--- src/rtl/pseudo_spi_rx_sram_wr_pkg.sv ---
`default_nettype none
// ============================================================================
// Module   : pseudo_spi_rx_sram_wr_pkg
// Brief    : Shared widths and RX state encodings for the pseudo-SPI receiver.
// Revision : 1.0
// ============================================================================
package pseudo_spi_rx_sram_wr_pkg;

  localparam int MEMORY_DATA_WIDTH = 8;
  localparam int MEMORY_ADDR_WIDTH = 9;
  localparam int RESERVED_DATA_LEN = 8;
  localparam int BIT_CNT_WIDTH     = 4;

  localparam logic [BIT_CNT_WIDTH-1:0] BIT_CNT_FULL = BIT_CNT_WIDTH'(MEMORY_DATA_WIDTH);

  // Encodings are shared with the CPU-side header, so keep them fixed.
  typedef enum logic [2:0] {
    RX_IDLE  = 3'b000,
    RX_WAIT  = 3'b001,
    RX_SHIFT = 3'b011,
    RX_WRITE = 3'b010,
    RX_NEXT  = 3'b110,
    RX_DONE  = 3'b100
  } rx_state_e;

endpackage
`default_nettype wire

--- src/rtl/pseudo_spi_rx_shreg.sv ---
`default_nettype none
// ============================================================================
// Module   : pseudo_spi_rx_shreg
// Brief    : LSB-first deserialiser with saturating bit counter and SCLK2/LAT
//            rise detectors. Byte and counter outputs include this cycle's shift.
// Revision : 1.0
// ============================================================================
module pseudo_spi_rx_shreg
  import pseudo_spi_rx_sram_wr_pkg::*;
(
  input  logic                         clk,
  input  logic                         rst,
  input  logic                         i_en,
  input  logic                         i_clr,
  input  logic                         i_sclk2,
  input  logic                         i_lat,
  input  logic                         i_si,
  output logic [MEMORY_DATA_WIDTH-1:0] o_byte,
  output logic [BIT_CNT_WIDTH-1:0]     o_bit_cnt,
  output logic [BIT_CNT_WIDTH-1:0]     o_bit_cnt_upd,
  output logic                         o_sclk2_rise,
  output logic                         o_lat_rise
);

  logic                         r_sclk2_d;
  logic                         r_lat_d;
  logic [MEMORY_DATA_WIDTH-1:0] r_sh;
  logic [BIT_CNT_WIDTH-1:0]     r_cnt;
  logic                         w_shift;

  assign o_sclk2_rise  = i_sclk2 & ~r_sclk2_d;
  assign o_lat_rise    = i_lat & ~r_lat_d;
  assign w_shift       = i_en & o_sclk2_rise;
  assign o_byte        = w_shift ? {i_si, r_sh[MEMORY_DATA_WIDTH-1:1]} : r_sh;
  assign o_bit_cnt     = r_cnt;
  // Saturate at a full byte; extra bits still shift through the register.
  assign o_bit_cnt_upd = (w_shift && (r_cnt != BIT_CNT_FULL)) ? r_cnt + 1'b1 : r_cnt;

  always_ff @(posedge clk or posedge rst) begin
    if (rst) begin
      r_sclk2_d <= 1'b0;
      r_lat_d   <= 1'b0;
      r_sh      <= '0;
      r_cnt     <= '0;
    end else begin
      r_sclk2_d <= i_sclk2;
      r_lat_d   <= i_lat;
      r_sh      <= o_byte;
      r_cnt     <= i_clr ? '0 : o_bit_cnt_upd;
    end
  end

endmodule
`default_nettype wire

--- src/rtl/pseudo_spi_rx_sram_wr.sv ---
`default_nettype none
// ============================================================================
// Module   : pseudo_spi_rx_sram_wr
// Brief    : Pseudo-SPI receiver; writes DATA_LEN received bytes to SRAM from
//            ADDR_BGN upward, then reports rx_is_done.
// Revision : 1.0
// ============================================================================
module pseudo_spi_rx_sram_wr
  import pseudo_spi_rx_sram_wr_pkg::*;
(
  input  logic                         CLK,
  input  logic                         RST,
  input  logic                         BGN,
  input  logic [MEMORY_ADDR_WIDTH-1:0] ADDR_BGN,
  input  logic [RESERVED_DATA_LEN-1:0] DATA_LEN,
  input  logic                         SCLK1,
  input  logic                         SCLK2,
  input  logic                         LAT,
  input  logic                         SPI_SI,
  output logic                         CEN,
  output logic [MEMORY_ADDR_WIDTH-1:0] A,
  output logic                         D_WE,
  output logic [MEMORY_DATA_WIDTH-1:0] PO,
  output logic                         RDY,
  output logic                         ERR,
  output logic                         rx_is_done
);

  rx_state_e                    r_state;
  rx_state_e                    w_state_nxt;
  logic [MEMORY_ADDR_WIDTH-1:0] r_addr;
  logic [RESERVED_DATA_LEN-1:0] r_len;
  logic [RESERVED_DATA_LEN-1:0] r_byte_cnt;
  logic                         r_cen;
  logic                         r_we;
  logic [MEMORY_ADDR_WIDTH-1:0] r_a;
  logic [MEMORY_DATA_WIDTH-1:0] r_po;
  logic                         r_err;

  logic                         w_shift_en;
  logic                         w_cnt_clr;
  logic                         w_in_shift;
  logic                         w_frame_ok;
  logic                         w_frame_bad;
  logic [MEMORY_DATA_WIDTH-1:0] w_byte;
  logic [BIT_CNT_WIDTH-1:0]     w_bit_cnt;
  logic [BIT_CNT_WIDTH-1:0]     w_bit_cnt_upd;
  logic                         w_sclk2_rise;
  logic                         w_lat_rise;

  assign w_shift_en  = (r_state == RX_WAIT) || (r_state == RX_SHIFT);
  assign w_in_shift  = (r_state == RX_SHIFT) && BGN;
  // LAT is judged against the count that already includes a coincident SCLK2 bit.
  assign w_frame_ok  = w_in_shift && w_lat_rise && (w_bit_cnt_upd == BIT_CNT_FULL);
  assign w_frame_bad = w_in_shift && w_lat_rise && (w_bit_cnt_upd != BIT_CNT_FULL);
  assign w_cnt_clr   = (r_state == RX_IDLE) || (r_state == RX_NEXT) || w_frame_bad;

  pseudo_spi_rx_shreg u_shreg (
    .clk           (CLK),
    .rst           (RST),
    .i_en          (w_shift_en),
    .i_clr         (w_cnt_clr),
    .i_sclk2       (SCLK2),
    .i_lat         (LAT),
    .i_si          (SPI_SI),
    .o_byte        (w_byte),
    .o_bit_cnt     (w_bit_cnt),
    .o_bit_cnt_upd (w_bit_cnt_upd),
    .o_sclk2_rise  (w_sclk2_rise),
    .o_lat_rise    (w_lat_rise)
  );

  always_ff @(posedge CLK or posedge RST) begin
    if (RST) r_state <= RX_IDLE;
    else     r_state <= w_state_nxt;
  end

  always_comb begin
    w_state_nxt = r_state;
    if ((r_state != RX_IDLE) && !BGN) begin
      w_state_nxt = RX_IDLE;
    end else begin
      case (r_state)
        RX_IDLE:  if (BGN) w_state_nxt = (DATA_LEN == '0) ? RX_DONE : RX_WAIT;
        RX_WAIT:  if (w_sclk2_rise) w_state_nxt = RX_SHIFT;
        RX_SHIFT: if (w_lat_rise)
                    w_state_nxt = (w_bit_cnt_upd == BIT_CNT_FULL) ? RX_WRITE : RX_WAIT;
        RX_WRITE: w_state_nxt = RX_NEXT;
        RX_NEXT:  w_state_nxt = ((r_byte_cnt + 1'b1) == r_len) ? RX_DONE : RX_WAIT;
        RX_DONE:  w_state_nxt = RX_DONE;
        default:  w_state_nxt = RX_IDLE;
      endcase
    end
  end

  always_ff @(posedge CLK or posedge RST) begin
    if (RST) begin
      r_addr     <= '0;
      r_len      <= '0;
      r_byte_cnt <= '0;
      r_cen      <= 1'b1;
      r_we       <= 1'b0;
      r_a        <= '0;
      r_po       <= '0;
      r_err      <= 1'b0;
    end else begin
      // The strobe pair is asserted only for the single cycle spent in WRITE.
      r_cen <= 1'b1;
      r_we  <= 1'b0;
      case (r_state)
        RX_IDLE: begin
          if (BGN) begin
            r_addr     <= ADDR_BGN;
            r_len      <= DATA_LEN;
            r_byte_cnt <= '0;
            r_err      <= 1'b0;
          end
        end
        RX_WAIT, RX_SHIFT: begin
          if (SCLK1 && SCLK2) r_err <= 1'b1;
          if ((r_state == RX_SHIFT) && w_sclk2_rise && (w_bit_cnt == BIT_CNT_FULL)) r_err <= 1'b1;
          if (w_frame_bad) r_err <= 1'b1;
          if (w_frame_ok) begin
            r_cen <= 1'b0;
            r_we  <= 1'b1;
            r_a   <= r_addr;
            r_po  <= w_byte;
          end
        end
        RX_NEXT: begin
          r_addr     <= r_addr + 1'b1;
          r_byte_cnt <= r_byte_cnt + 1'b1;
        end
        default: ;
      endcase
      if (w_state_nxt == RX_IDLE) begin
        r_a  <= '0;
        r_po <= '0;
      end
    end
  end

  assign CEN        = r_cen;
  assign D_WE       = r_we;
  assign A          = r_a;
  assign PO         = r_po;
  assign ERR        = r_err;
  assign RDY        = w_shift_en;
  assign rx_is_done = (r_state == RX_DONE);

endmodule
`default_nettype wire
--- config.mk ---
export PLATFORM = ihp-sg13g2
export DESIGN_NAME = pseudo_spi_rx_sram_wr
export DESIGN_NICKNAME = d
export VERILOG_FILES = /design/src/rtl/pseudo_spi_rx_sram_wr_pkg.sv /design/src/rtl/pseudo_spi_rx_shreg.sv /design/src/rtl/pseudo_spi_rx_sram_wr.sv
export SDC_FILE = /design/constraint.sdc
export NUM_CORES = 1
export LEC_CHECK = 0
export ABC_AREA = 1
export BUFFER_PORTS_ARGS = -buffer_cell sg13g2_buf_2
export CORE_MARGIN = 20
export CORE_UTILIZATION = 45
export CTS_BUF_LIST = sg13g2_buf_4 sg13g2_buf_8
export CTS_CLUSTER_DIAMETER = 120
export DETAILED_ROUTE_END_ITERATION = 10
export PLACE_DENSITY_LB_ADDON = 0.15
export SLEW_MARGIN = 40
export SYNTH_ARGS = -nofsm -noshare
export SYNTH_HDL_FRONTEND = slang
export SYNTH_HIERARCHICAL = 1
export SYNTH_SLANG_ARGS = --single-unit
--- constraint.sdc ---
create_clock -name CLK -period 2 [get_ports CLK]
set_input_delay 0 -clock CLK [delete_from_list [all_inputs] [get_ports CLK]]
set_output_delay 0 -clock CLK [all_outputs]
set_load 0.01 [all_outputs]
--- ihp-sg13g2_excerpts/config.mk ---
# From ihp-sg13g2/config.mk (excerpt)
# The design's config.mk overrides what is set with ?=.
export DONT_USE_CELLS += \
sg13g2_lgcp_1 \
sg13g2_sighold \
sg13g2_slgcp_1 \
sg13g2_dfrbp_2
export IO_PLACER_V ?= Metal2
export IO_PLACER_H ?= Metal3
export MIN_ROUTING_LAYER    ?= Metal2
export MAX_ROUTING_LAYER    ?= Metal5
--- ihp-sg13g2_excerpts/tech.lef ---
# From ihp-sg13g2/lef/sg13g2_tech.lef (excerpt)
LAYER Metal1
  TYPE ROUTING ;
  DIRECTION HORIZONTAL ;
  PITCH 0.42 ;
  WIDTH 0.16 ;
END Metal1
LAYER Metal2
  TYPE ROUTING ;
  DIRECTION VERTICAL ;
  PITCH 0.48 ;
  WIDTH 0.20 ;
END Metal2
LAYER Metal3
  TYPE ROUTING ;
  DIRECTION HORIZONTAL ;
  PITCH 0.42 ;
  WIDTH 0.20 ;
END Metal3
LAYER Metal4
  TYPE ROUTING ;
  DIRECTION VERTICAL ;
  PITCH 0.48 ;
  WIDTH 0.20 ;
END Metal4
LAYER Metal5
  TYPE ROUTING ;
  DIRECTION HORIZONTAL ;
  PITCH 0.42 ;
  WIDTH 0.20 ;
END Metal5
# From ihp-sg13g2/lef/sg13g2_stdcell.lef (excerpt)
SITE CoreSite
  CLASS CORE ;
  SIZE 0.48 BY 3.78 ;
END CoreSite
--- ihp-sg13g2_excerpts/setRC.tcl ---
# From ihp-sg13g2/setRC.tcl (excerpt)
# Resistance in kohm and capacitance in pF, per um of wire. Final timing uses extracted values instead.
set_layer_rc -layer Metal2 -resistance 2.53519E-03 -capacitance 1.69121E-04
set_layer_rc -layer Metal3 -resistance 1.54329E-03 -capacitance 1.82832E-04
set_layer_rc -layer Metal4 -resistance 6.31424E-04 -capacitance 1.66454E-04
set_layer_rc -layer Metal5 -resistance 6.84051E-04 -capacitance 8.57431E-05
set_wire_rc -signal -resistance 2.07259E-03 -capacitance 1.73072E-04
set_wire_rc -clock -resistance 2.48603E-03 -capacitance 1.44812E-04
--- ihp-sg13g2_excerpts/cells.lib ---
/* An excerpt, not the whole library; the values are those that the flow read. Cells: for some kinds
   of gate, the type with the most total area after synthesis of the first run. It also covers part
   of the worst setup path after layout of the first run. Some of that path's arcs have their delay
   table, with only the index points near the path's slews and loads. Everything else is left out.
   */
/* ihp-sg13g2/lib/sg13g2_stdcell_typ_1p20V_25C.lib */
library (sg13g2_stdcell_typ_1p20V_25C) {
  delay_model : table_lookup;
  capacitive_load_unit (1,pf);
  leakage_power_unit : "1pW";
  time_unit : "1ns";
  voltage_unit : "1V";
  input_threshold_pct_fall : 50;
  input_threshold_pct_rise : 50;
  nom_temperature : 25;
  nom_voltage : 1.2;
  output_threshold_pct_fall : 50;
  output_threshold_pct_rise : 50;
  slew_lower_threshold_pct_fall : 20;
  slew_lower_threshold_pct_rise : 20;
  slew_upper_threshold_pct_fall : 80;
  slew_upper_threshold_pct_rise : 80;
  operating_conditions (sg13g2_stdcell_typ_1p20V_25C) {
    process : 1;
    temperature : 25;
    voltage : 1.2;
  }
  lu_table_template (TIMING_DELAY_7x7ds1) {
    variable_1 : input_net_transition;
    variable_2 : total_output_net_capacitance;
  }
  cell (sg13g2_a21oi_1) {
    area : 9.072;
    pin (Y) {
      direction : "output";
      function : "!((A1*A2)+B1)";
      timing () {
        related_pin : "A1";
        timing_sense : negative_unate;
        timing_type : combinational;
        cell_fall (TIMING_DELAY_7x7ds1) {
          index_1 ("0.0966, 0.174");
          index_2 ("0.001, 0.0234");
          values ( \
            "0.0686326, 0.176287", \
            "0.0868663, 0.213236" \
          );
        }
      }
    }
    pin (A1) {
      direction : "input";
      capacitance : 0.00301392;
    }
    pin (A2) {
      direction : "input";
      capacitance : 0.00304949;
    }
    pin (B1) {
      direction : "input";
      capacitance : 0.00287829;
    }
  }
  cell (sg13g2_buf_8) {
    area : 23.5872;
    pin (X) {
      direction : "output";
      function : "A";
      timing () {
        related_pin : "A";
        timing_sense : positive_unate;
        timing_type : combinational;
        cell_rise (TIMING_DELAY_7x7ds1) {
          index_1 ("0.0966, 0.174, 0.3294, 0.6408");
          index_2 ("0.001, 0.1872");
          values ( \
            "0.0936785, 0.167695", \
            "0.118276, 0.194256", \
            "0.153844, 0.234287", \
            "0.202884, 0.292883" \
          );
        }
      }
    }
    pin (A) {
      direction : "input";
      capacitance : 0.00856578;
    }
  }
  cell (sg13g2_dfrbpq_1) {
    area : 48.9888;
    cell_leakage_power : 510.516;
    pin (Q) {
      direction : "output";
      function : "IQ";
    }
    pin (CLK) {
      direction : "input";
      capacitance : 0.00276968;
    }
    pin (D) {
      direction : "input";
      capacitance : 0.00141962;
    }
    pin (RESET_B) {
      direction : "input";
      capacitance : 0.00508666;
    }
    ff (IQ,IQN) {
      clear : "RESET_B'";
      clocked_on : "CLK";
      next_state : "D";
    }
  }
  cell (sg13g2_inv_1) {
    area : 5.4432;
    cell_leakage_power : 63.0032;
    pin (Y) {
      direction : "output";
      function : "!(A)";
      timing () {
        related_pin : "A";
        timing_sense : negative_unate;
        timing_type : combinational;
        cell_rise (TIMING_DELAY_7x7ds1) {
          index_1 ("0.0186, 0.0966");
          index_2 ("0.001, 0.0234");
          values ( \
            "0.0205647, 0.0848969", \
            "0.0398334, 0.127379" \
          );
        }
      }
    }
    pin (A) {
      direction : "input";
      capacitance : 0.00286745;
    }
  }
  cell (sg13g2_nand2_1) {
    area : 7.2576;
    cell_leakage_power : 81.2456;
    pin (Y) {
      direction : "output";
      function : "!(A*B)";
    }
    pin (A) {
      direction : "input";
      capacitance : 0.00288593;
    }
    pin (B) {
      direction : "input";
      capacitance : 0.00297812;
    }
  }
  cell (sg13g2_nand3_1) {
    area : 9.072;
    pin (Y) {
      direction : "output";
      function : "!(A*B*C)";
      timing () {
        related_pin : "A";
        timing_sense : negative_unate;
        timing_type : combinational;
        cell_fall (TIMING_DELAY_7x7ds1) {
          index_1 ("0.0186, 0.0966, 0.174");
          index_2 ("0.001, 0.0234");
          values ( \
            "0.0439296, 0.180243", \
            "0.0694206, 0.217081", \
            "0.0856332, 0.252329" \
          );
        }
      }
    }
    pin (A) {
      direction : "input";
      capacitance : 0.00287977;
    }
    pin (B) {
      direction : "input";
      capacitance : 0.00300949;
    }
    pin (C) {
      direction : "input";
      capacitance : 0.00297917;
    }
  }
  cell (sg13g2_nor2_1) {
    area : 7.2576;
    cell_leakage_power : 82.9235;
    pin (Y) {
      direction : "output";
      function : "!(A+B)";
    }
    pin (A) {
      direction : "input";
      capacitance : 0.00304068;
    }
    pin (B) {
      direction : "input";
      capacitance : 0.00291906;
    }
  }
  cell (sg13g2_nor2b_2) {
    area : 12.7008;
    pin (Y) {
      direction : "output";
      function : "!(A+!B_N)";
      timing () {
        related_pin : "B_N";
        timing_sense : positive_unate;
        timing_type : combinational;
        cell_rise (TIMING_DELAY_7x7ds1) {
          index_1 ("0.0186, 0.0966");
          index_2 ("0.001, 0.0468");
          values ( \
            "0.0785573, 0.213982", \
            "0.116584, 0.252127" \
          );
        }
      }
    }
    pin (A) {
      direction : "input";
      capacitance : 0.00567165;
    }
    pin (B_N) {
      direction : "input";
      capacitance : 0.00268047;
    }
  }
  cell (sg13g2_o21ai_1) {
    area : 9.072;
    cell_leakage_power : 126.64;
    pin (Y) {
      direction : "output";
      function : "!((A1+A2)*B1)";
      timing () {
        related_pin : "A2";
        timing_sense : negative_unate;
        timing_type : combinational;
        cell_rise (TIMING_DELAY_7x7ds1) {
          index_1 ("0.0186, 0.0966, 0.174");
          index_2 ("0.001, 0.0234");
          values ( \
            "0.0584838, 0.216364", \
            "0.0878974, 0.251992", \
            "0.108542, 0.286795" \
          );
        }
      }
    }
    pin (A1) {
      direction : "input";
      capacitance : 0.00337155;
    }
    pin (A2) {
      direction : "input";
      capacitance : 0.0033406;
    }
    pin (B1) {
      direction : "input";
      capacitance : 0.00320963;
    }
  }
}
======== Yosys cells after proc, flatten, opt, wreduce, memory -nomap -nowiden ========
Cells that the tools add are included.
storage, ports and cells
  register bits ........................... 62
  bits of input ports ..................... 24
  word-level logic and storage cells ...... 89
operators by class
  add/sub/neg operators ................... 3
  equal/unequal tests ..................... 12
  multiplexer cells ....................... 30
  bitwise operators ....................... 5
  reduce and logical (&&, ||, !) cells .... 26
operator list
  kind                                                              count
  8-bit 2-to-1 mux                                                  5
  9-bit 2-to-1 mux                                                  4
  3-bit 2-to-1 mux                                                  6
  3-bit one-hot mux with 6 select lines                             1
  9-bit one-hot mux with 2 select lines                             1
  8-bit one-hot mux with 2 select lines                             1
  4-bit inequality test (second input constant)                     3
  9-bit by 1-bit adder with 9-bit output (second input constant)    1
  1-bit logical AND                                                 9
  8-bit by 1-bit adder with 8-bit output (second input constant)    1
  4-bit == test (second input constant)                             2
  8-bit == test                                                     1
  8-bit zero test                                                   1
  1-bit 2-to-1 mux                                                  8
  4-bit 2-to-1 mux                                                  2
  2-bit nonzero test                                                4
  3-bit by 2-bit == test with 1-bit output (second input constant)  2
  3-bit == test (second input constant)                             2
  3-bit zero test                                                   2
  2-bit AND reduction                                               3
  4-bit by 1-bit adder with 4-bit output (second input constant)    1
  1-bit bitwise AND                                                 3
  3-bit by 1-bit == test with 1-bit output (second input constant)  1
  1-bit logical OR                                                  3
  other kinds (8)                                                   9

======== Depth between registers and ports, before layout ========
Gate-level depths: netlist of the first run.
  depth in word-level cells ............... 13
  depth in mapped cells ................... 19
  gate-level depth less buffers ........... 17

======== By module ========
The synthesis of the first run kept the hierarchy.
modules (own cells, without submodules)
  module                 instances  cells each  area each (um^2)
  pseudo_spi_rx_sram_wr  1          300         4615.5
  pseudo_spi_rx_shreg    1          64          1110.4

======== Worst setup path after synthesis of the first run ========
Ideal clock, no wire load.
  kind .................................... flip-flop to flip-flop
  start ................................... register r_state[0]
  end ..................................... register r_a[0], in the netlist A[0]
  setup time .............................. 118 ps
  data arrival time ....................... 1747 ps
  data required time ...................... 1882 ps
  path slack .............................. 135 ps
  stages on the path, launching flop included .. 18
  path buffers ............................ 1
  period minus slack after synthesis ...... 1865 ps
  cell sequence ........................... dfrbpq_1 -> inv_1 -> nor2_1 -> nor2b_1 -> nand3_1 -> nand2_1 -> nand2_1 -> inv_1 -> inv_1 -> nor4_1 -> nand3_1 -> a22oi_1 -> nand2_2 -> nand2_2 -> nand2_2 -> nor2b_2 -> buf_8 -> nor2b_2
between the ends
  cells in the longest elaborated chain, start to end .. 13
RTL lines
  what                                                                                                         line                                                      text
  from (decl)                                                                                                  pseudo_spi_rx_sram_wr.sv:29                               rx_state_e r_state;
  from (signal assigned)                                                                                       pseudo_spi_rx_sram_wr.sv:75                               else r_state <= w_state_nxt;
  3-bit by 1-bit == test with 1-bit output / 3-bit by 2-bit == test with 1-bit output (equally long branches)  pseudo_spi_rx_sram_wr.sv:51                               assign w_shift_en = (r_state == RX_WAIT) || (r_state == RX_SHIFT);
  1-bit logical OR (*)                                                                                         pseudo_spi_rx_sram_wr.sv:51
  named net RDY                                                                                                pseudo_spi_rx_sram_wr.sv:24                               output logic RDY,
  1-bit bitwise AND (*)                                                                                        pseudo_spi_rx_shreg.sv:33                                 assign w_shift = i_en & o_sclk2_rise;
  1-bit logical AND (*)                                                                                        pseudo_spi_rx_shreg.sv:37                                 assign o_bit_cnt_upd = (w_shift && (r_cnt != BIT_CNT_FULL)) ? r_cnt + 1'b1 : r_cnt;
  4-bit 2-to-1 mux (*)                                                                                         pseudo_spi_rx_shreg.sv:37
  named net w_bit_cnt_upd[3]                                                                                   pseudo_spi_rx_sram_wr.sv:47                               logic [BIT_CNT_WIDTH-1:0] w_bit_cnt_upd;
  4-bit == test (*)                                                                                            pseudo_spi_rx_sram_wr.sv:54, pseudo_spi_rx_sram_wr.sv:87
  2-bit 2-to-1 mux                                                                                             pseudo_spi_rx_sram_wr.sv:87                               w_state_nxt = (w_bit_cnt_upd == BIT_CNT_FULL) ? RX_WRITE : RX_WAIT;
  3-bit 2-to-1 mux                                                                                             pseudo_spi_rx_sram_wr.sv:86                               RX_SHIFT: if (w_lat_rise)
  3-bit one-hot mux with 6 select lines                                                                        pseudo_spi_rx_sram_wr.sv:83                               case (r_state)
  3-bit 2-to-1 mux                                                                                             pseudo_spi_rx_sram_wr.sv:80                               if ((r_state != RX_IDLE) && !BGN) begin
  3-bit zero test                                                                                              pseudo_spi_rx_sram_wr.sv:136                              if (w_state_nxt == RX_IDLE) begin
  2-bit nonzero test (no source line)                                                                          --
  2-bit AND reduction (no source line)                                                                         --
  to (signal assigned)                                                                                         pseudo_spi_rx_sram_wr.sv:126                              r_a <= r_addr;
  to (decl)                                                                                                    pseudo_spi_rx_sram_wr.sv:36                               logic [MEMORY_ADDR_WIDTH-1:0] r_a;
The timed path passes the listed nets; every way through them passes the cells marked *.
A chain may end at the register's enable or synchronous reset.

======== Worst setup path in the final report of the first run ========
  start ................................... register r_state[0]
  end ..................................... register r_a[4], in the netlist A[4]
between the ends
  cells in the longest elaborated chain, start to end .. 13
RTL lines
  what                                                                                                         line                          text
  3-bit by 1-bit == test with 1-bit output / 3-bit by 2-bit == test with 1-bit output (equally long branches)  pseudo_spi_rx_sram_wr.sv:51
  1-bit logical OR (*)                                                                                         pseudo_spi_rx_sram_wr.sv:51
  1-bit bitwise AND (*)                                                                                        pseudo_spi_rx_shreg.sv:33
  1-bit logical AND (*)                                                                                        pseudo_spi_rx_shreg.sv:37
  4-bit 2-to-1 mux (*)                                                                                         pseudo_spi_rx_shreg.sv:37
  named net w_bit_cnt_upd[3]                                                                                   pseudo_spi_rx_sram_wr.sv:47
  4-bit == test (*)                                                                                            pseudo_spi_rx_sram_wr.sv:87
  2-bit 2-to-1 mux (*)                                                                                         pseudo_spi_rx_sram_wr.sv:87
  3-bit 2-to-1 mux (*)                                                                                         pseudo_spi_rx_sram_wr.sv:86
  3-bit one-hot mux with 6 select lines (*)                                                                    pseudo_spi_rx_sram_wr.sv:83
  3-bit 2-to-1 mux (*)                                                                                         pseudo_spi_rx_sram_wr.sv:80
  named net w_state_nxt[1]                                                                                     pseudo_spi_rx_sram_wr.sv:30   rx_state_e w_state_nxt;
  3-bit zero test (*)                                                                                          pseudo_spi_rx_sram_wr.sv:136
  2-bit nonzero test (no source line)                                                                          --
  2-bit AND reduction (no source line)                                                                         --
Marked as above.

======== Cells and area after synthesis of the first run, for the excerpt's cell types ========
instances and area
  cell type                      count  area of all instances (um^2)
  dfrbpq_1                       62     3037.3
  nand2_1                        56     406.4
  o21ai_1                        37     335.7
  inv_1                          52     283.0
  nor2_1                         32     232.2
  nand3_1                        18     163.3
  nor2b_2                        12     152.4
  a21oi_1                        9      81.6
  buf_8                          2      47.2
  types not in the excerpt (20)  84     986.7
  total                          364    5725.9

======== Cell delays on the worst setup path of the routed design of the first run ========
With extracted wires. A load is pins plus wire; the timer also models wire resistance, so a delay can differ from the table's value at that load.
launch
  kind .................................... flip-flop to flip-flop
  launch clock arrival .................... 0.3270 ns
arcs
  cell type  pins    edge in and out  input wire delay (ns)  input slew (ns)  load (pF)  cell delay (ns)  output arrival (ns)
  dfrbpq_1   CLK->Q  rise->rise       0.0000                 0.0320           0.0103     0.1898           0.5167
  inv_1      A->Y    rise->fall       0.0000                 0.0510           0.0119     0.0588           0.5756
  nor2_1     B->Y    fall->rise       0.0001                 0.0478           0.0110     0.1052           0.6809
  nand3_1    B->Y    rise->fall       0.0001                 0.1086           0.0196     0.2033           0.8843
  nor2_2     B->Y    fall->rise       0.0001                 0.1842           0.0151     0.1267           1.0111
  nand3_1    A->Y    rise->fall       0.0001                 0.1043           0.0035     0.0880           1.0992
  nand2_1    B->Y    fall->rise       0.0000                 0.0670           0.0077     0.0648           1.1640
  inv_1      A->Y    rise->fall       0.0001                 0.0513           0.0039     0.0364           1.2004
  inv_1      A->Y    fall->rise       0.0000                 0.0241           0.0037     0.0300           1.2304
  nor4_1     D->Y    rise->fall       0.0000                 0.0237           0.0064     0.0397           1.2701
  buf_1      A->X    fall->fall       0.0001                 0.0454           0.0136     0.0952           1.3654
  o21ai_1    A2->Y   fall->rise       0.0001                 0.0509           0.0064     0.1092           1.4746
  a21oi_1    A1->Y   rise->fall       0.0001                 0.0994           0.0075     0.1008           1.5755
  inv_1      A->Y    fall->rise       0.0001                 0.0726           0.0034     0.0425           1.6181
  nor2b_2    B_N->Y  rise->rise       0.0000                 0.0324           0.0402     0.2009           1.8190
  buf_8      A->X    rise->rise       0.0006                 0.1793           0.0414     0.1358           1.9554
  nor2b_1    A->Y    rise->fall       0.0010                 0.0396           0.0025     0.0314           1.9878
end of the path
  data arrival time ....................... 1.9878 ns
  data required time ...................... 2.2163 ns
  path slack .............................. 0.2285 ns

==> run metrics, run 1 <==
yosys synthesis warning count=4; # Taps=0; worst setup path class=reg -> reg; number of synthesized register bits=62; share of layout cells above drive strength 1=0.209; failing checks=fanout limit; I/O Buffers=45; Power Density=588 nW/µm²; 1st-iter DRT viols=121; critical path capture point type=register; DIE WIDTH=153 µm; Mean Syn Cell Area=15.7 µm²; # nets final=489; setup TNS=0 ps; Cell Area, Synth=5730 µm²; Final Setup Violations=0; post-layout min period=1770 ps; Post-DP HPWL=7680 µm; Detail Route Antenna Nets=0; Peak VDD IR=0.00806 V; worst hold path class=in -> reg; Syn Inst Count=364; area growth from synthesis to layout=22.3%; FP Rows=29; antenna cells=0; period utilisation layout=0.886; routed vias/inst=5.54; status=finished, violations left; pins over their fanout limit=1; unrepaired setup endpoints after global routing=no; crit path DAT=1990 ps; post-synth cell types=29; Max Clock Skew=3.78 ps; worst path required time=2220 ps; TritonCTS clock tree=built; Post-Route WL=9970 µm; I/O pin cnt=46; Clock Latency Late Sink=330 ps; total CTS buffers=17; max-slew violations=0; WL Metal3=4440 µm; GR Overflow Total=0; DRC=0; H-tree depth=4; setup slack on the worst flop-to-flop path=230 ps; clk root buf=buf_4; Core Area=12,300 µm²; Clock Path Buffers=2; Final Hold Fails=0; Power Total=4.12 mW; Global Route Usage Sum=0.0614; via count=2,576; first-pass GRT wire length=16,300 µm; Routed Metal4 length=133 µm; vias in the first global route=2,667; CTS Sinks=62; Slew @ Worst Pin=348 ps; crit-path max FO=8; CP startpoint kind=register; Die Ht=153 µm; die footprint=23,300 µm²; LEAKAGE=374 nW; register area share after synthesis=0.530; syn nets=388; initial antenna violation count=0; Initial Utilization=0.465; routed length on Metal2=5400 µm; Max Cap Viol=0; Placer Congestion=0.494; DRT Pass-1 Iters=4; wire length per cell=21.4 µm; Worst-path clk slew=30 ps; largest net degree at the start of global routing=17; Peak Freq=0.564 GHz; slew margin rel.=0.861
==> path summary, 6_finish.rpt <==
| kind | from | endpoint | cells past startpoint |
|---|---|---|---|
| min | LAT | u_shreg/r_lat_d$_DFF_PP0_ | 2 |
| max reg2reg | r_state[0]$_DFF_PP0_ | A[4]$_DFFE_PP0P_ | 16 |
| max in group asynchronous | RST | ERR$_DFFE_PP0P_ | 5 |
| max | r_state[0]$_DFF_PP0_ | A[4]$_DFFE_PP0P_ | 16 |
| min in group asynchronous | RST | u_shreg/r_sh[0]$_DFF_PP0_ | 3 |
| min reg2reg | ERR$_DFFE_PP0P_ | ERR$_DFFE_PP0P_ | 2 |
==> synthesized netlist by cell type (all sizes together) <==
library cell | instances | area share
nand2 | 67 | 0.092
dfrbpq | 62 | 0.53
inv | 54 | 0.053
o21ai | 37 | 0.059
nor2 | 35 | 0.046
nor2b | 23 | 0.044
nand3 | 18 | 0.029
mux2 | 14 | 0.045
buf | 10 | 0.021
a21oi | 9 | 0.014
a22oi | 9 | 0.017
nor3 | 8 | 0.014
nand2b | 6 | 0.0095
nor4 | 3 | 0.0057
xnor2 | 3 | 0.0076
a221oi | 2 | 0.0051
nand4 | 2 | 0.0038
and2 | 1 | 0.0016
xor2 | 1 | 0.0025
==> layout by cell type (no fill, tap or decap), types with 11 or more instances in the layout <==
cell / n
dlygate4sd3_1: 23
nand2_1: 56
buf_2: 45
mux2_1: 11
nor2_1: 32
nor2b_1: 11
o21ai_1: 37
nand3_1: 18
nor2b_2: 12
dfrbpq_1: 62
inv_1: 54
buf_1: 21
nand2_2: 11
buf_8: 18
==> area by class of cell <==
class                           instances  area, µm²
Clock inverter                          2       10.9
Sequential cell                        62       3040
Clock buffer                           17        392
Timing Repair Buffer                   92        998
Multi-Input combinational cell        238       2270
Inverter                               54        301
Fill cell                             685       5310
==> routing by layer <==
metal   vias up  track usage  share of wire
Metal3       31       0.0988           0.45
Metal4        0            0          0.013
Metal5        -            0              0
Metal2     1120        0.153           0.54
Metal1     1425            -              -
==> metrics by stage <==
step	hold WS [ps]	cell area [µm²]	util	setup WS [ps]	instances
floorplan	32.2	5730	-	135	364
global placement	98.2	6230	0.506	238	423
detailed placement	98.5	6230	0.506	224	423
CTS	125	7010	0.569	216	465
global route	116	7010	0.569	17.1	465
finish	138	7010	0.569	228	465
==> where the power goes <==
group | switching (mW) | internal [mW] | total [mW]
combinational | 0.573 | 0.409 | 0.982
clock | 0.342 | 0.604 | 0.947
sequential | 0.106 | 2.09 | 2.19
==> cell families (layout without fill, tap and decap cells) <==
family,Yosys count,in the layout,synth area share
simple gates,163,163,0.245
xor+xnor,4,4,0.0101
compound gates,57,57,0.0950
mux,14,14,0.0453
flops,62,62,0.530
buf+inv,64,165,0.0738
==> what timing repair did <==
action                    in CTS  in global routing
hold buffers                  23                  0
setup buffers                  0                  0
hold endpoints to repair      29                  0
resized for setup              0                  0
==> registers in the layout (all words and copies together) (netlist names) <==
register / count
CEN: 1
u_shreg/r_lat_d: 1
PO: 8
A: 9
r_byte_cnt: 8
D_WE: 1
u_shreg/o_bit_cnt: 4
r_addr: 9
u_shreg/r_sclk2_d: 1
u_shreg/r_sh: 8
ERR: 1
r_state: 3
r_len: 8
==> critical path: stages (launching register included) <==
cell and delay, ps:
dfrbpq_1 190, inv_1 60, nor2_1 110, nand3_1 200, nor2_2 130, nand3_1 90
nand2_1 60, inv_1 40, inv_1 30, nor4_1 40, buf_1 100, o21ai_1 110
a21oi_1 100, inv_1 40, nor2b_2 200, buf_8 140, nor2b_1 30
Power figures use the tool's default switching activity.
==> inputs of run 2 (changes only) <==
REMOVE_ABC_BUFFERS = 1   (was unset)
==> run 2 against run 1 <==
Against the previous run: the flow still finishes with violations (fanout limit); final area about the same; via count increased by 1.2%; utilization about the same; critical path depth increased by 1; non-clock buffer count increased by 3; sequential power about the same; largest power group unchanged; highest routed layer unchanged.
==> run metrics, run 2 (synthesis gave the netlist of run 1 again) <==
period utilisation layout=0.883 (-0.00271); GR Overflow Total=0 (unchanged); Reg area=3040 µm² (unchanged); I/O Buffers=45 (unchanged); worst setup path class=reg -> reg; antenna cells=0 (unchanged); wire length per cell=21.9 µm (+2.0%); Global Route Usage Sum=0.0632 (+0.00178); via count=2,607 (+1.2%); largest net degree at the start of global routing=17 (unchanged); FP Rows=29 (unchanged); vias in the first global route=2,705 (+1.4%); critical path capture point type=register; first-pass GRT wire length=16,700 µm (+2.6%); final hold slack=13.7 ps (-125 ps); CP top delay family=simple AND/OR/NAND/NOR gates; Post-Place Cell Area=6210 µm² (-0.26%); Power Density=583 nW/µm² (-0.88%); crit-path max FO=7 (-1); I/O pin cnt=46 (unchanged); Peak VDD IR=0.00952 V (+18%); Worst-path clk slew=30 ps (about the same); Slew @ Worst Pin=308 ps (-40.0 ps); Core Area=12,300 µm² (unchanged); Max Cap Viol=0 (unchanged); DRC=0 (unchanged); worst path required time=2210 ps (about the same); total CTS buffers=17 (unchanged); Placer Congestion=0.489 (-1.1%); status=finished, violations left; 1st-iter DRT viols=159 (+31%); Max Clock Skew=3.88 ps (+0.102 ps); # Taps=0 (unchanged); Clock Path Buffers=2 (unchanged); TritonCTS clock tree=built; Initial Utilization=0.465 (unchanged); Final Setup Violations=0 (unchanged); most common cell after layout, fill and taps aside=dfrbpq_1; # nets final=492 (+0.61%); share of layout cells above drive strength 1=0.207 (-0.00134); CP startpoint kind=register; initial antenna violation count=0 (unchanged); Clock Latency Late Sink=330 ps (about the same); unrepaired setup endpoints after global routing=no; DRT Pass-1 Iters=4 (unchanged); pins over their fanout limit=1 (unchanged); Die Ht=153 µm (unchanged); die footprint=23,300 µm² (unchanged); post-layout min period=1770 ps (-5.43 ps); DIE WIDTH=153 µm (unchanged); LEAKAGE=373 nW (-0.18%); routed vias/inst=5.57 (+0.55%); fin area=7000 µm² (about the same); area taken by multi-input logic gates=2270 µm² (unchanged); clk root buf=buf_4; commonest non-fill, non-tap cells in the layout=62 x dfrbpq_1, 56 x nand2_1, 54 x inv_1, 45 x buf_2, 37 x o21ai_1; dpl cells=425 (+0.47%); CP Buf/Inv Count=4 (-2); failing checks=fanout limit; Non-Filler Instances=468 (+0.65%); WP depth=17 (+1); setup slack on the worst flop-to-flop path=230 ps (about the same); worst reg-to-reg path cell count=17 (+1); worst hold path class=in -> async; total of fill cells in the finished design=685 (unchanged); H-tree depth=4 (unchanged); Detail Route Antenna Nets=0 (unchanged); Peak Freq=0.566 GHz (+0.31%); CTS Sinks=62 (unchanged); Final Hold Fails=0 (unchanged); Largest stage delay, worst path=190 ps (about the same); slew margin rel.=0.877 (+0.0160); Post-DP HPWL=7790 µm (+1.4%); slowest CP cell=dfrbpq_1; Post-Route WL=10,200 µm (+2.7%); worst path cell trace=inv_1 > nor2_1 > nor2b_1 > nand3_1 > nand2_1 > nand2_1 > inv_1 > inv_1 > nor4_1 > nand3_1 > a22oi_1 > nand2_2 > nand2_2 > nand2_2 > nor2b_2 > buf_4 > nor2b_2; crit path DAT=1980 ps (about the same); area growth from synthesis to layout=22.2% (about the same); max-slew violations=0 (unchanged)
==> run 2: worst register-to-register path, stage by stage, from the launching register on <==
cell      delay [ps]
dfrbpq_1         190
inv_1             60
nor2_1           100
nor2b_1          120
nand3_1          100
nand2_1           50
nand2_1           60
inv_1             40
inv_1             30
nor4_1           150
nand3_1          150
a22oi_1          120
nand2_2           70
nand2_2           40
nand2_2           50
nor2b_2          120
buf_4            170
nor2b_2           40
==> run 2: worst paths after layout <==
check                                            end            startpoint
setup reg to reg                    A[0]$_DFFE_PP0P_  r_state[0]$_DFF_PP0_
max in group asynchronous       r_state[2]$_DFF_PP0_                   RST
hold reg to reg                      ERR$_DFFE_PP0P_       ERR$_DFFE_PP0P_
hold / removal                       ERR$_DFFE_PP0P_                   RST
setup / recovery                    A[0]$_DFFE_PP0P_  r_state[0]$_DFF_PP0_
min in group CLK           u_shreg/r_lat_d$_DFF_PP0_                   LAT
==> run 2: metrics by stage <==
step	power (mW)	setup TNS, ps	util	worst slack, ps
CTS	4.09	0	0.566	179
global route	4.31	0	0.569	5.16
detailed placement	3.11	0	0.504	174
finish	4.08	0	0.569	234
global placement	3.09	0	0.504	256
floorplan	2.81	-5270	-	-316
==> run 2: power by group <==
group / internal [mW] / total [mW] / switching, mW
Combinational: 0.371 / 0.943 / 0.572
Sequential: 2.09 / 2.19 / 0.107
Clock: 0.604 / 0.946 / 0.341
Total: 3.06 / 4.08 / 1.02
==> run 2: timing repair <==
action,CTS,global route
hold endpoints to repair,23,0
setup buffers,0,2
hold buffers,22,0
endpoints found under the setup margin,0,11
gates resized for setup,0,1
==> run 2: layout make-up <==
type,instances,area share
clock buffer,17,0.0560
clock inverter,2,0.00156
inverter,54,0.0430
multi-input combinational,238,0.324
sequential,62,0.434
timing repair buffer,95,0.142
==> run 2: per-layer routing <==
layer   vias to the layer above  track usage  routed length (µm)
Metal1                     1432            -                   -
Metal2                     1141        0.162                5670
Metal3                       34       0.0985                4430
Metal4                        0            0                 138
Metal5                        -            0                   0
==> inputs of run 3 (changes only) <==
CORE_ASPECT_RATIO = 1.4   (was unset)
CTS_CLUSTER_SIZE = 6   (was unset)
==> run 3 against run 2 <==
Against the previous run: the run still ends with fanout limit unresolved; largest power group unchanged; hold slack worse by 2.1 ps; power shrank 0.80%; first-iteration DRC count is 16% lower; clock skew increased by 3.1 ps; global-route usage decreased by 0.062 points; non-clock buffer count down 3; highest routed layer is now Metal5; sequential share of layout area up 0.21 points; via count up 0.77%; wire length shrank 1.9%; utilization grew 0.17 points.
==> run metrics, run 3 (synthesis gave the netlist of run 1 again) <==
status=finished, violations left; failing checks=fanout limit; GR Overflow Total=0 (unchanged); 1st-iter DRT viols=133 (-16%); DRT Pass-1 Iters=4 (unchanged); DRC=0 (unchanged); Final Setup Violations=0 (unchanged); Peak Freq=0.553 GHz (-2.4%); Clock Path Buffers=2 (unchanged); antenna cells=0 (unchanged); launch point of the worst path=r_state[0]$_DFF_PP0_; Post-DP HPWL=7800 µm (+0.18%); slew margin rel.=0.858 (-0.0191); GRT busiest layer=Metal2; Max Clock Skew=6.93 ps (+3.05 ps); first-pass GRT wire length=16,400 µm (-1.9%); dpl cells=424 (-0.24%); Post-Route WL=10,000 µm (-1.9%); Power Density=581 nW/µm² (-0.30%); area taken by multi-input logic gates=2270 µm² (unchanged); global routing Metal3 resource utilization=0.0908 (-0.00770); unrepaired setup endpoints after global routing=no; DIE WIDTH=135 µm (-11%); GR Layer Usage Metal2=0.166 (+0.00436); CTS Sinks=62 (unchanged); die footprint=23,500 µm² (+0.54%); crit-path max FO=6 (-1); # nets final=489 (-0.61%); Max Cap Viol=0 (unchanged); largest net degree at the start of global routing=17 (unchanged); I/O Buffers=45 (unchanged); most common cell after layout, fill and taps aside=dfrbpq_1; worst path required time=2210 ps (about the same); area growth from synthesis to layout=21.6%; commonest non-fill, non-tap cells in the layout=62 x dfrbpq_1, 56 x nand2_1, 54 x inv_1, 46 x buf_2, 37 x o21ai_1; worst hold path class=in -> reg; setup slack on the worst flop-to-flop path=190 ps (-40 ps); GRT Metal4 Usage=0.000972 (+0.000972); Final Hold Fails=0 (unchanged); max-slew violations=0 (unchanged); Placer Congestion=0.492 (+0.57%); critical path capture point type=register; wire length per cell=21.6 µm (-1.3%); TritonCTS clock tree=built; Die Ht=173 µm (+14%); post-layout min period=1810 ps (+43.0 ps); routed vias/inst=5.65 (+1.4%); worst setup path class=reg -> reg; clk root buf=buf_4; total CTS buffers=17 (unchanged); WL Metal3=3980 µm (-10%); H-tree depth=4 (unchanged); routed length on Metal2=5880 µm (+3.8%); Non-Filler Instances=465 (-0.64%); crit path DAT=2020 ps (+40 ps); I/O pin cnt=46 (unchanged); FP Rows=34 (+17%); Worst-path clk slew=30 ps (about the same); # Taps=0 (unchanged); initial antenna violation count=0 (unchanged); worst r2r src=r_state[0]$_DFF_PP0_; pins over their fanout limit=1 (unchanged); Global Route Usage Sum=0.0626 (-0.000623); CP startpoint kind=register; Slew @ Worst Pin=356 ps (+47.8 ps); via count=2,627 (+0.77%); Initial Utilization=0.469 (+0.00373); Reg area=3040 µm² (unchanged); worst hold start=SCLK1; Clock Latency Late Sink=330 ps (about the same); share of layout cells above drive strength 1=0.206 (-0.000813); Core Area=12,200 µm² (-0.80%); Routed Metal4 length=159 µm (+15%); vias in the first global route=2,727 (+0.81%); period utilisation layout=0.905 (+0.0215); Peak VDD IR=0.00387 V (-59%); LEAKAGE=367 nW (-1.7%); total of fill cells in the finished design=690 (+0.73%); # Post-CTS Setup Buffers=0 (unchanged); Power Total=4.05 mW (-0.80%); Detail Route Antenna Nets=0 (unchanged)
==> run 3: critical path, cell delays in order (launching register included) <==
cell and delay, ps:
dfrbpq_1 190, inv_1 60, nor2_1 100, nand3_1 210
nor2_2 140, nor2_1 60, nor4_1 170, nand3_1 140
a22oi_1 120, nand2_2 70, nand2_2 40, nand2_2 50
nor2b_2 120, buf_2 170, nor2b_1 50
==> run 3: layout make-up <==
type,count,area share
sequential,62,0.436
clock inverter,2,0.00156
multi-input combinational,238,0.325
timing repair buffer,92,0.138
clock buffer,17,0.0563
inverter,54,0.0432
==> run 3: per-stage QoR <==
step	hold WS, ps	setup TNS (ps)	instance area (µm²)	utilization	setup WS [ps]
6_report	11.7	0	6970	0.570	191
5_1_grt	52.6	0	6970	0.570	5.07
4_1_cts	2.24	0	6960	0.570	185
3_5_place_dp	100	0	6200	0.507	194
3_3_place_gp	97.7	0	6200	0.507	250
2_1_floorplan	32.2	-5270	5600	-	-316
==> run 3: path summary, 6_finish.rpt <==
check | cells after the start | endpoint
max | 14 | A[1]$_DFFE_PP0P_
min | 6 | ERR$_DFFE_PP0P_
max reg2reg | 14 | A[1]$_DFFE_PP0P_
min reg2reg | 2 | ERR$_DFFE_PP0P_
max in group asynchronous | 6 | r_len[6]$_DFFE_PP0P_
min in group asynchronous | 3 | r_addr[1]$_DFFE_PP0P_
==> run 3: repair_timing <==
item / in CTS / in global routing
gates resized for setup: 0 / 1
endpoints found under the setup margin: 0 / 2
hold buffers: 22 / 0
hold endpoints to repair: 25 / 0
==> run 3: metal layers <==
layer,up-vias,share of wire
Metal5,-,0.0021
Metal4,2,0.016
Metal3,39,0.40
Metal2,1157,0.59
Metal1,1429,-
==> run 3: where the power goes <==
part / internal (mW) / switching, mW / total (mW)
Sequential: 2.09 / 0.104 / 2.19
Clock: 0.604 / 0.335 / 0.940
Combinational: 0.355 / 0.564 / 0.919
